## config.mk

```make
export PLATFORM = ihp-sg13g2
export DESIGN_NAME = multi_bitstream_gen
export DESIGN_NICKNAME = d
export VERILOG_FILES = /design/src/rtl/bsg_pkg.sv /design/src/rtl/bsg_lfsr.sv /design/src/rtl/multi_bitstream_gen.sv
export SDC_FILE = /design/constraint.sdc
export NUM_CORES = 1
export LEC_CHECK = 0
export BUFFER_PORTS_ARGS = -buffer_cell sg13g2_buf_4
export CAP_MARGIN = 20
export CORE_UTILIZATION = 62
export CTS_CLUSTER_DIAMETER = 200
export DETAILED_ROUTE_END_ITERATION = 8
export GPL_TIMING_DRIVEN = 1
export PLACE_DENSITY = 0.84
export SYNTH_ARGS = -nofsm -noshare
export SYNTH_HDL_FRONTEND = slang
export SYNTH_SLANG_ARGS = --single-unit
export TNS_END_PERCENT = 100
```

## constraint.sdc

```tcl
create_clock -name clk -period 2.4 [get_ports clk]
set_clock_uncertainty 0.1 [all_clocks]
set_input_delay 0.48 -clock clk [delete_from_list [all_inputs] [get_ports clk]]
set_output_delay 0.48 -clock clk [all_outputs]
set_load 0.01 [all_outputs]
```

## src/rtl/bsg_pkg.sv

```systemverilog
// Shared definitions for the multi-channel bitstream generator: mode and
// state encodings plus the maximal-length LFSR tap table.
package bsg_pkg;

  typedef enum logic {
    MODE_UNARY = 1'b0,
    MODE_STOCH = 1'b1
  } mode_e;

  typedef enum logic {
    ST_IDLE = 1'b0,
    ST_RUN  = 1'b1
  } state_e;

  // Bit t-1 set for each tap t of a maximal-length polynomial of degree w.
  function automatic logic [15:0] lfsr_taps(input int w);
    case (w)
      3:       return 16'h0006;
      4:       return 16'h000C;
      5:       return 16'h0014;
      6:       return 16'h0030;
      7:       return 16'h0060;
      8:       return 16'h00B8;
      9:       return 16'h0110;
      10:      return 16'h0240;
      11:      return 16'h0500;
      12:      return 16'h0829;
      13:      return 16'h100D;
      14:      return 16'h2015;
      15:      return 16'h6000;
      16:      return 16'hD008;
      default: return 16'h0000;
    endcase
  endfunction

endpackage

```

## src/rtl/bsg_lfsr.sv

```systemverilog
// Fibonacci LFSR with de Bruijn extension: the all-zero state is spliced in
// once per period so the sequence visits every WIDTH-bit value exactly once.
module bsg_lfsr
  import bsg_pkg::*;
#(
  parameter int               WIDTH = 8,
  parameter logic [WIDTH-1:0] SEED  = {{(WIDTH-1){1'b0}}, 1'b1}
) (
  input  logic             clk,
  input  logic             rst,
  input  logic             load,
  input  logic             advance,
  output logic [WIDTH-1:0] value,
  output logic [WIDTH-1:0] value_nxt
);

  localparam logic [15:0]      TAPS_ALL = lfsr_taps(WIDTH);
  localparam logic [WIDTH-1:0] TAPS     = TAPS_ALL[WIDTH-1:0];

  logic [WIDTH-1:0] state_q;
  logic             fb;

  // Inverting feedback when the low bits are zero turns 100..0 -> 0 -> 00..01.
  assign fb        = (^(state_q & TAPS)) ^ (state_q[WIDTH-2:0] == '0);
  assign value_nxt = {state_q[WIDTH-2:0], fb};
  assign value     = state_q;

  always_ff @(posedge clk) begin
    if (rst || load) begin
      state_q <= SEED;
    end else if (advance) begin
      state_q <= value_nxt;
    end
  end

endmodule

```

## src/rtl/multi_bitstream_gen.sv

```systemverilog
// Converts CHANNELS binary values into correlated unary or stochastic
// bitstreams of 2^WIDTH beats, all channels sharing one sequence source.
module multi_bitstream_gen
  import bsg_pkg::*;
#(
  parameter int WIDTH     = 8,
  parameter int CHANNELS  = 4,
  parameter int LFSR_SEED = 1
) (
  input  logic                      clk,
  input  logic                      rst,
  input  logic                      load_valid,
  output logic                      load_ready,
  input  logic [CHANNELS*WIDTH-1:0] data_in,
  input  logic                      mode,
  input  logic                      abort,
  output logic [CHANNELS-1:0]       bits_out,
  output logic                      bits_valid,
  input  logic                      bits_ready,
  output logic                      done
);

  localparam logic [WIDTH-1:0] SEED_W = LFSR_SEED[WIDTH-1:0];
  localparam logic [WIDTH-1:0] K_ONE  = {{(WIDTH-1){1'b0}}, 1'b1};
  localparam logic [WIDTH-1:0] K_LAST = {WIDTH{1'b1}};

  state_e                    state_q;
  mode_e                     mode_q;
  logic [CHANNELS*WIDTH-1:0] data_q;
  logic [WIDTH-1:0]          k_q;
  logic [CHANNELS-1:0]       bits_q;
  logic                      valid_q;
  logic                      done_q;

  logic [WIDTH-1:0]    k_nxt;
  logic [WIDTH-1:0]    lfsr_value;
  logic [WIDTH-1:0]    lfsr_next;
  logic [WIDTH-1:0]    src_first;
  logic [WIDTH-1:0]    src_next;
  logic                beat_acc;
  logic                leave_run;
  logic                lfsr_load;
  logic                lfsr_adv;
  logic [CHANNELS-1:0] cmp_first;
  logic [CHANNELS-1:0] cmp_next;

  assign k_nxt     = k_q + K_ONE;
  assign beat_acc  = (state_q == ST_RUN) && valid_q && bits_ready && !abort;
  assign leave_run = (state_q == ST_RUN) && (abort || (valid_q && bits_ready && done_q));

  // Holding the source at the seed while idle lets the first beat use its current value.
  assign lfsr_load = (state_q == ST_IDLE) || leave_run;
  assign lfsr_adv  = beat_acc && !done_q;

  assign src_first = (mode_e'(mode) == MODE_STOCH) ? lfsr_value : k_q;
  assign src_next  = (mode_q == MODE_STOCH) ? lfsr_next : k_nxt;

  bsg_lfsr #(
    .WIDTH (WIDTH),
    .SEED  (SEED_W)
  ) u_lfsr (
    .clk       (clk),
    .rst       (rst),
    .load      (lfsr_load),
    .advance   (lfsr_adv),
    .value     (lfsr_value),
    .value_nxt (lfsr_next)
  );

  for (genvar i = 0; i < CHANNELS; i++) begin : g_cmp
    assign cmp_first[i] = data_in[i*WIDTH +: WIDTH] > src_first;
    assign cmp_next[i]  = data_q[i*WIDTH +: WIDTH] > src_next;
  end

  always_ff @(posedge clk) begin
    if (rst) begin
      state_q <= ST_IDLE;
      mode_q  <= MODE_UNARY;
      data_q  <= '0;
      k_q     <= '0;
      bits_q  <= '0;
      valid_q <= 1'b0;
      done_q  <= 1'b0;
    end else begin
      case (state_q)
        ST_IDLE: begin
          if (load_valid) begin
            state_q <= ST_RUN;
            mode_q  <= mode_e'(mode);
            data_q  <= data_in;
            k_q     <= '0;
            bits_q  <= cmp_first;
            valid_q <= 1'b1;
            done_q  <= 1'b0;
          end
        end
        ST_RUN: begin
          if (leave_run) begin
            state_q <= ST_IDLE;
            k_q     <= '0;
            bits_q  <= '0;
            valid_q <= 1'b0;
            done_q  <= 1'b0;
          end else if (beat_acc) begin
            k_q    <= k_nxt;
            bits_q <= cmp_next;
            done_q <= (k_nxt == K_LAST);
          end
        end
        default: state_q <= ST_IDLE;
      endcase
    end
  end

  assign load_ready = (state_q == ST_IDLE) && !rst;
  assign bits_out   = bits_q;
  assign bits_valid = valid_q;
  assign done       = done_q;

endmodule

```

# [Word level (Yosys, flattened, before mapping)]
# Cells that the tools add are included.
[word_totals] register_bits=56 inputBits=38 wordCells=62
[op_classes] n_addsub=1 order_cmp=8 eq_ne=4 muxes=20 bitwise_logic=2 reduce_logical=19
[ops] operator="> comparator 8 bit" n=8
[ops] operator="2-to-1 mux 8 bit" n=5
[ops] operator="case mux 8 bit (2 select lines)" n=1
[ops] operator="2-to-1 mux 4 bit" n=3
[ops] operator="adder 8 x 1 -> 8 bit, second input constant" n=1
[ops] operator="equality test 8 bit, second input constant" n=1
[ops] operator="logical AND 1 bit" n=8
[ops] operator="case mux 4 bit (2 select lines)" n=1
[ops] operator="parity 8 bit" n=1
[ops] operator="zero test 7 bit" n=1
[ops] operator="2-to-1 mux 1 bit" n=7
[ops] operator="case mux 1 bit (2 select lines)" n=3
[ops] operator="AND reduction 2 bit" n=3
[ops] operator="zero test 1 bit" n=3
[ops] operator="logical OR 1 bit" n=3
[ops] operator="inequality test 3 x 1 -> 1 bit, second input constant" n=1
[ops] operator="inequality test 2 x 1 -> 1 bit, second input constant" n=1
[ops] operator="inequality test 2 bit, second input constant" n=1
[ops] operator="inverter 1 bit" n=1
[ops] operator="XOR 1 bit" n=1

# [Logic depth before layout (Yosys ltp)]
# Gate-level depths: netlist of run 1.
[depth] ltp_word=7 depth_mapped=12

# [Hierarchy]
# A second synthesis of run 1 with hierarchy kept.
[hier_totals] cells_unflattened=565 hier_area_um2=7478.2
[by_module_without_submodules] module="multi_bitstream_gen" n_inst=1 cells_each=515 area_each_um2=6694.4 seq_area_each_um2=2351.5
[by_module_without_submodules] module="bsg_lfsr" n_inst=1 cells_each=50 area_each_um2=783.8 seq_area_each_um2=391.9

# [Worst setup path before layout of run 1]
# No wires, ideal clock.
[synth_path] path_type="input-to-reg" startpoint="input port mode" endpoint="register bits_q[0], in the netlist bits_out[0]" setup_ps=120 arrival_ps=1504 slack_ps=676 cell_stages=10 n_path_buf=1 cell_sequence="buf_4 mux2_1 nand2b_1 nand3_1 a221oi_1 nor4_1 nor4_1 o21ai_1 a21o_1 nand3_1"
[synth_between] elab_chain_cells=4
[synth_rtl] item="start, declared" line_no="multi_bitstream_gen.sv:15" text="input logic mode,"
[synth_rtl] item="2-to-1 mux 8 bit" line_no="multi_bitstream_gen.sv:55" text="assign src_first = (mode_e'(mode) == MODE_STOCH) ? lfsr_value : k_q;"
[synth_rtl] item="> comparator 8 bit" line_no="multi_bitstream_gen.sv:71" text="assign cmp_first[i] = data_in[i*WIDTH +: WIDTH] > src_first;"
[synth_rtl] item="2-to-1 mux 4 bit" line_no="multi_bitstream_gen.sv:87" text="if (load_valid) begin"
[synth_rtl] item="case mux 4 bit (2 select lines)" line_no="multi_bitstream_gen.sv:85" text="case (state_q)"
[synth_rtl] item="end signal, assigned" line_no="multi_bitstream_gen.sv:92" text="bits_q <= cmp_first;"
[synth_rtl] item="end signal, assigned" line_no="multi_bitstream_gen.sv:106" text="bits_q <= cmp_next;"
[synth_rtl] item="end, declared" line_no="multi_bitstream_gen.sv:31" text="logic [CHANNELS-1:0] bits_q;"
# No other way between the ends. The select of a mux whose other input is x is not followed.
# A chain may end at the register's enable or synchronous reset.

# [Final worst setup path of run 1]
[layout_path] startpoint="register k_q[1]" endpoint="register bits_q[2], in the netlist bits_out[2]"
[layout_between] elab_chain_cells=6 elab_cells_between_ends=9 classes_between="1 x add/sub; 2 x order compare; 6 x mux"
[layout_rtl] item="start, declared" line_no="multi_bitstream_gen.sv:30" text="logic [WIDTH-1:0] k_q;"
[layout_rtl] item="start signal, assigned" line_no="multi_bitstream_gen.sv:105" text="k_q <= k_nxt;"
[layout_rtl] item="adder 8 x 1 -> 8 bit" line_no="multi_bitstream_gen.sv:47" text="assign k_nxt = k_q + K_ONE;"
[layout_rtl] item="2-to-1 mux 8 bit" line_no="multi_bitstream_gen.sv:56" text="assign src_next = (mode_q == MODE_STOCH) ? lfsr_next : k_nxt;"
[layout_rtl] item="> comparator 8 bit" line_no="multi_bitstream_gen.sv:72" text="assign cmp_next[i] = data_q[i*WIDTH +: WIDTH] > src_next;"
[layout_rtl] item="2-to-1 mux 4 bit" line_no="multi_bitstream_gen.sv:104" text="end else if (beat_acc) begin"
[layout_rtl] item="2-to-1 mux 4 bit" line_no="multi_bitstream_gen.sv:98" text="if (leave_run) begin"
[layout_rtl] item="case mux 4 bit (2 select lines) *" line_no="multi_bitstream_gen.sv:85"
# Every way passes the cells marked *; elsewhere a longest branch is shown, timed or not. The select of a mux whose other input is x is not followed.

==> impl_metrics.csv, run 1 <==
group,metric,value,unit
timing,final_hold_viol_count,0,
setup_path,worstSetupPathType,"register to register",
timing,setup_viol,0,
global_route,grt_antenna_before_repair,0,
route,postRouteAntennaNets,0,
setup_path,cp-start-kind,"register",
synthesis,syn_area_per_cell,13.5,um2
flow_run,cap_viol_max_count,0,
route,drt-total-wl,14500,um
global_route,overflow,0,
global_route,grtUsagemetal4,0.182,%
cells_and_area,final_cell_area,8200,um2
setup_path,cpPeakStageDelay,260,ps
clock_tree,ctsResizeCount,0,
synthesis,yosys-top-cells-area,"dfrbpq_1 38%, nand2_1 11%, a21oi_1 8.9%",
die,dieHeight,143,um
route,wire_per_inst,22.5,um
clock_tree,clkTransAtPathRegs,50,ps
synthesis,synth_cells,538,
status,status,"completed",
place,routabilityCongestion,0.501,
timing,slew-limit-headroom,83.7,%
timing,tightestPinTransition,409,ps
synthesis,ys_ff_latch,56,
timing,fin_crit_sh,84.0,%
route,drt-pass1-iter-count,4,
synthesis,ys.warnings.count,1,
synthesis,synth_cell_types,35,
synthesis,seq_area_frac_synth,37.8,%
synthesis,synthSimpleGateAreaFrac,28.3,%
global_route,grt_pass1_vias,3940,
setup_path,worstPathRequired,2420,ps
clock_tree,cts_tree,"done",
cells_and_area,layout-drive-gt1-share,9.75,%
timing,rsz0062_at_grt,"false",
clock_tree,cts_hold_buf,0,
setup_path,critPathArrivalTime,2040,ps
die,die_area,20500,um2
worst_hold_path,hp-class,"register to register",
timing,drv_fanout,0,
clock_tree,insertion_delay,230,ps
synthesis,synth.most_common_cell,"nand2_1",
cells_and_area,final_net_count,686,
synthesis,synthMuxAreaShare,1.00,%
place,dp_hpwl,11900,um
cells_and_area,final_cells,646,
timing,fin_crit,2020,ps
die,coreArea,11400,um2
synthesis,synth-xor-area-share,1.80,%
synthesis,yosys.area.top_type,"dfrbpq_1",
timing,fmax,0.496,GHz
die,start_util,63.8,%
worst_hold_path,holdPathStages,2,
setup_path,cp_max_fo,8,
clock_tree,htreeDepth,3,
cells_and_area,fillers,588,
timing,slew_viol_final,0,
route,drt-vias-per-instance,6.13,
cells_and_area,num_antenna_cells,0,
cells_and_area,syn2layout_area_growth,12.9,%
synthesis,synth_top_cell_area_share,37.8,%
setup_path,cp_cell_sequence,"buf_1 -> nand3_1 -> nor2_1 -> xnor2_1 -> o21ai_1 -> buf_1 -> nand2_1 -> o21ai_1 -> a21oi_1 -> a221oi_1 -> or2_1",
die,io_pins,45,
place,portBuffers,44,
place,placed_cell_area,8070,um2
synthesis,synth_ff_type,"dfrbpq_1",
place,dp.cells,637,
setup_path,crit_path_end_kind,"register",
pwr,cellLeakagePower,231,nW
route,vias,3960,
clock_tree,cts_setup_buffers,0,
synthesis,netlist_area,7260,um2
global_route,grt_busiest_layer,"Metal2",
route,drt-initial-drc-count,278,
die,tapCellCount,0,
setup_path,critPathSlowestCell,"nand3_1",
clock_tree,cts_buffer_depth,2,
die,rows,28,
pwr,ir_drop,7.48,mV
clock_tree,cts_sinks,56,
synthesis,synth_comb_area_leader,"simple AND/OR/NAND/NOR gates",
synthesis,synth_common_cells,"110 x nand2_1, 71 x a21oi_1, 56 x dfrbpq_1, 42 x nor2_1, 42 x o21ai_1",
route,drc_errors,0,
die,die_width,143,um
clock_tree,cts-root-buf,"buf_4",
pwr,power_density,231,nW/um2
timing,tns,0,ps
clock_tree,cts_buffers,9,
global_route,use_metal2,25.9,%
global_route,grt.metal3_usage,15.5,%
global_route,track_usage,10.1,%
synthesis,synth_compound_area_share,21.7,%
setup_path,rr_worst_depth,11,
global_route,grt_max_degree,9,
global_route,grt_pass1_wl,23900,um
[critical path, delay by kind of cell, from the launching register on]
kind / cells / cell delay [ps]
flip-flops: 1 / 250
XOR/XNOR: 1 / 100
AO/OA/AOI/OAI: 4 / 480
AND/OR/NAND/NOR: 4 / 620
buffers and inverters: 2 / 360
[final timing paths]
kind	startpoint	to	slack [ps]
max	k_q[1]	bits_out[2]	380
min	data_q[8]	data_q[8]	210
max reg2reg	k_q[1]	bits_out[2]	380
min reg2reg	data_q[8]	data_q[8]	210
[sequential cells by signal, indices dropped and copies added (netlist names)]
name	cells
mode_q	1
state_q	1
u_lfsr.value	8
data_q	32
k_q	8
bits_out	4
done	1
bits_valid	1
[layer usage]
metal   part of all wire, %  vias up  wire [um]
Metal5                    0        -          0
Metal4                  5.8        0        837
Metal3                   44      137       6340
Metal2                   51     1783       7340
Metal1                    -     2040          -
[area by class of cell]
class | count | area [um2] | area share, %
clock buffer | 9 | 131 | 1.59
multi-input combinational | 414 | 3840 | 46.8
inverter | 26 | 142 | 1.73
tie | 56 | 406 | 4.96
sequential | 56 | 2740 | 33.5
timing repair buffer | 85 | 938 | 11.4
[cell families (layout without fill, tap and decap cells)]
group	after synthesis	count (layout)
AND/OR/NAND/NOR	245	245
AO/OA/AOI/OAI	156	156
buffers and inverters	67	120
flip-flops	56	56
XOR/XNOR	9	9
multiplexers	4	4
other	1	56
[cells in the final DEF, fill, tap and decap left out, types with 7 or more instances in the layout]
| cell | count |
|---|---|
| or2_1 | 8 |
| nor2_1 | 42 |
| xnor2_1 | 7 |
| buf_1 | 40 |
| a21oi_1 | 71 |
| tiehi | 56 |
| nand2_1 | 110 |
| nor4_1 | 10 |
| a22oi_1 | 14 |
| and2_1 | 11 |
| nor3_1 | 12 |
| dfrbpq_1 | 56 |
| a21o_1 | 11 |
| nand3_1 | 10 |
| inv_1 | 26 |
| nand2b_1 | 12 |
| buf_4 | 53 |
| o21ai_1 | 42 |
| nor2b_1 | 8 |
| a221oi_1 | 13 |
[stage by stage]
stage	worst slack [ps]	utilization (%)	hold slack, ps	power, mW
2_1_floorplan	676	-	178	1.48
6_report	383	72.0	207	1.89
5_1_grt	210	72.0	227	1.96
4_1_cts	429	72.0	209	1.90
3_3_place_gp	460	70.9	189	1.56
3_5_place_dp	408	70.9	195	1.57
[report_power, final]
group	switching (mW)	internal [mW]
Clock	0.202	0.139
Combinational	0.130	0.0970
Sequential	0.0208	1.30
Note: power is estimated with default switching activity, not from simulation.
==> inputs of run 2 (changes only) <==
- ABC_AREA: unset -> 1
- CORE_UTILIZATION: 62 -> 54
- PLACE_DENSITY: 0.84 -> 0.77
- clock period: 2.4 -> 1.7 ns (I/O delays scaled with it)
==> run 2 against run 1 <==
Sequential cell count unchanged; count of clock-buffer cells in the layout unchanged; largest cell class unchanged; critical endpoint is now bits_out[3]; critical path depth grew 2.
==> impl_metrics.csv, run 2 <==
group,metric,value,unit
status,status,"completed",
timing,fin_crit,1650,ps
synthesis,synth_top_cell_area_share,40.2,%
setup_path,cp_cell_sequence,"nand4_1 -> nand3_1 -> nand2_2 -> buf_1 -> o21ai_1 -> nor2_1 -> nor3_2 -> nand2_1 -> nand2_1 -> nand2_1 -> nand2_1 -> nand2_1 -> a21oi_2",
synthesis,synth_cells,536,
setup_path,critPathTopFamily,"simple AND/OR/NAND/NOR gates",
setup_path,crit_path_end_kind,"register",
global_route,overflow,0,
route,dr_wl_metal4,721,um
route,drt-total-wl,14700,um
die,coreArea,12300,um2
timing,fin_crit_sh,96.9,%
pwr,ir_drop,4.27,mV
timing,fmax,0.607,GHz
pwr,netSwitchingPower,0.560,mW
cells_and_area,num_antenna_cells,0,
timing,slew_viol_final,0,
die,io_pins,45,
synthesis,netlist_area,6830,um2
route,dr_wl_metal3,6240,um
die,die_area,21700,um2
global_route,grt_pass1_vias,3805,
die,rows,29,
cells_and_area,syn2layout_area_growth,19.8,%
clock_tree,cts_hold_buf,0,
synthesis,syn_area_per_cell,12.7,um2
synthesis,ys.warnings.count,1,
die,start_util,55.7,%
setup_path,crit_buf_inv,1,
global_route,grt_pass1_wl,23300,um
clock_tree,clkTransAtPathRegs,50,ps
timing,slew-limit-headroom,88.6,%
route,drt-vias-per-instance,5.82,
cells_and_area,layout_commonest_cell,"nand2_1",
cells_and_area,layout_common_cells,"91 x nand2_1, 85 x inv_1, 66 x o21ai_1, 66 x a21oi_1, 61 x buf_1",
setup_path,critPathSlowestCell,"dfrbpq_1",
timing,drv_fanout,0,
cells_and_area,fillers,653,
setup_path,critPathArrivalTime,1670,ps
global_route,grt_antenna_before_repair,0,
setup_path,cp-start-kind,"register",
synthesis,yosys.area.top_type,"dfrbpq_1",
clock_tree,cts-root-buf,"buf_4",
synthesis,yosys-top-cells-area,"dfrbpq_1 40%, nand2_1 10%, a21oi_1 8.8%",
route,drc_errors,0,
clock_tree,insertion_delay,240,ps
pwr,power_density,339,nW/um2
setup_path,cpMostUsedCell,"nand2_1",
synthesis,synth_common_cells,"94 x nand2_1, 85 x inv_1, 66 x a21oi_1, 66 x o21ai_1, 56 x dfrbpq_1",
pwr,combinationalPowerShare,14.0,%
cells_and_area,final_cell_area,8190,um2
pwr,p_clk_share,17.5,%
timing,tightestPinTransition,286,ps
cells_and_area,largest_reg_flops,32,
global_route,grt_max_degree,9,
place,routabilityCongestion,0.494,
route,postRouteAntennaNets,0,
pwr,p_int,2.22,mW
timing,setup_viol,0,
route,drt-initial-drc-count,290,
clock_tree,cts_buffers,9,
synthesis,seq_area_frac_synth,40.2,%
setup_path,cp_max_fo,4,
pwr,pwr-share-seq,68.5,%
clock_tree,cts_sinks,56,
die,dieHeight,147,um
flow_run,cap_viol_max_count,0,
synthesis,synth_ff_type,"dfrbpq_1",
synthesis,synth.most_common_cell,"nand2_1",
route,wire_per_inst,21.7,um
clock_tree,cts_tree,"done",
place,dp_hpwl,11800,um
synthesis,ys_ff_latch,56,
route,drt-pass1-iter-count,4,
die,die_width,147,um
cells_and_area,layout-drive-gt1-share,15.0,%
route,wl_metal2,7780,um
die,tapCellCount,0,
route,vias,3965,
global_route,track_usage,9.36,%
pwr,swShare,20.2,%
cells_and_area,regArea,2760,um2
worst_hold_path,hp-class,"input port to register",
timing,tns,0,ps
setup_path,worstPathRequired,1730,ps
clock_tree,cts_buffer_depth,2,
cells_and_area,multi_input_area,3240,um2
setup_path,cpPeakStageDelay,220,ps
place,portBuffers,44,
cells_and_area,regMostFlops,"data_q",
place,dp_worst_setup_slack,-18.2,ps
timing,final_hold_viol_count,0,
clock_tree,htreeDepth,3,
synthesis,synth_cell_types,32,
setup_path,worstSetupPathType,"register to register",
cells_and_area,final_net_count,721,
timing,layout_setup_ws,53.5,ps
place,placed_cell_area,7820,um2
pwr,cellLeakagePower,292,nW
run 2: changes by cell type in the layout (fill, tap and decap cells not counted), moves of 13 or more:
cell,previous run,this run
o21ai_1,42,66
a22oi_1,14,34
buf_1,40,61
inv_1,26,85
a221oi_1,13,0
nand2_1,110,91
run 2: routing by layer:
| layer | vias up | track usage [%] | share of wire (%) |
|---|---|---|---|
| Metal4 | 0 | 0.0636 | 4.9 |
| Metal5 | - | 0 | 0 |
| Metal2 | 1789 | 23.9 | 53 |
| Metal1 | 2036 | - | - |
| Metal3 | 140 | 14.6 | 42 |
run 2: layout make-up:
cell class	count	share of cell area [%]
clock buffers	9	1.60
inverters	96	6.76
multi-input cells	357	39.5
flip-flops and latches	56	33.7
tie cells	56	4.96
repair buffers	107	13.4
run 2: kinds of logic after synthesis:
logic type,share of synthesized area [%]
compound gates,24.8
xor+xnor,1.91
buf+inv,12.6
flops,40.2
other cells,0.106
simple gates,20.4
run 2: through the flow:
stage	hold slack, ps	power (mW)	instances	utilization (%)
global placement	185	2.28	644	63.8
detailed placement	199	2.30	644	63.8
floorplan	166	2.15	591	-
finish	148	2.78	681	66.8
CTS	143	2.77	653	64.9
global route	125	2.89	681	66.8
run 2: worst register-to-register path, stage by stage, from the launching register on:
cell	delay (ps)
dfrbpq_1	220
nand4_1	190
nand3_1	150
nand2_2	120
buf_1	100
o21ai_1	120
nor2_1	80
nor3_2	80
nand2_1	80
nand2_1	40
nand2_1	50
nand2_1	70
nand2_1	80
a21oi_2	70
run 2: final timing paths:
kind,startpoint,end,slack (ps),cells past startpoint
max reg2reg,k_q[3],bits_out[3],50,13
max,k_q[3],bits_out[3],50,13
min,rst,state_q,150,2
min reg2reg,data_q[12],data_q[12],220,2
run 2: repair_timing:
item | CTS | global route
gates resized for setup | 0 | 14
setup buffers | 0 | 28
endpoints found under the setup margin | 0 | 4
run 2: power by group through the flow:
| stage | Clock, mW | Combinational [mW] | Sequential, mW |
|---|---|---|---|
| after floorplan | 0 | 0.234 | 1.91 |
| after global placement | 0 | 0.363 | 1.92 |
| after detailed placement | 0 | 0.372 | 1.92 |
| after CTS | 0.502 | 0.373 | 1.90 |
| after global routing | 0.552 | 0.437 | 1.90 |
| final | 0.486 | 0.390 | 1.90 |
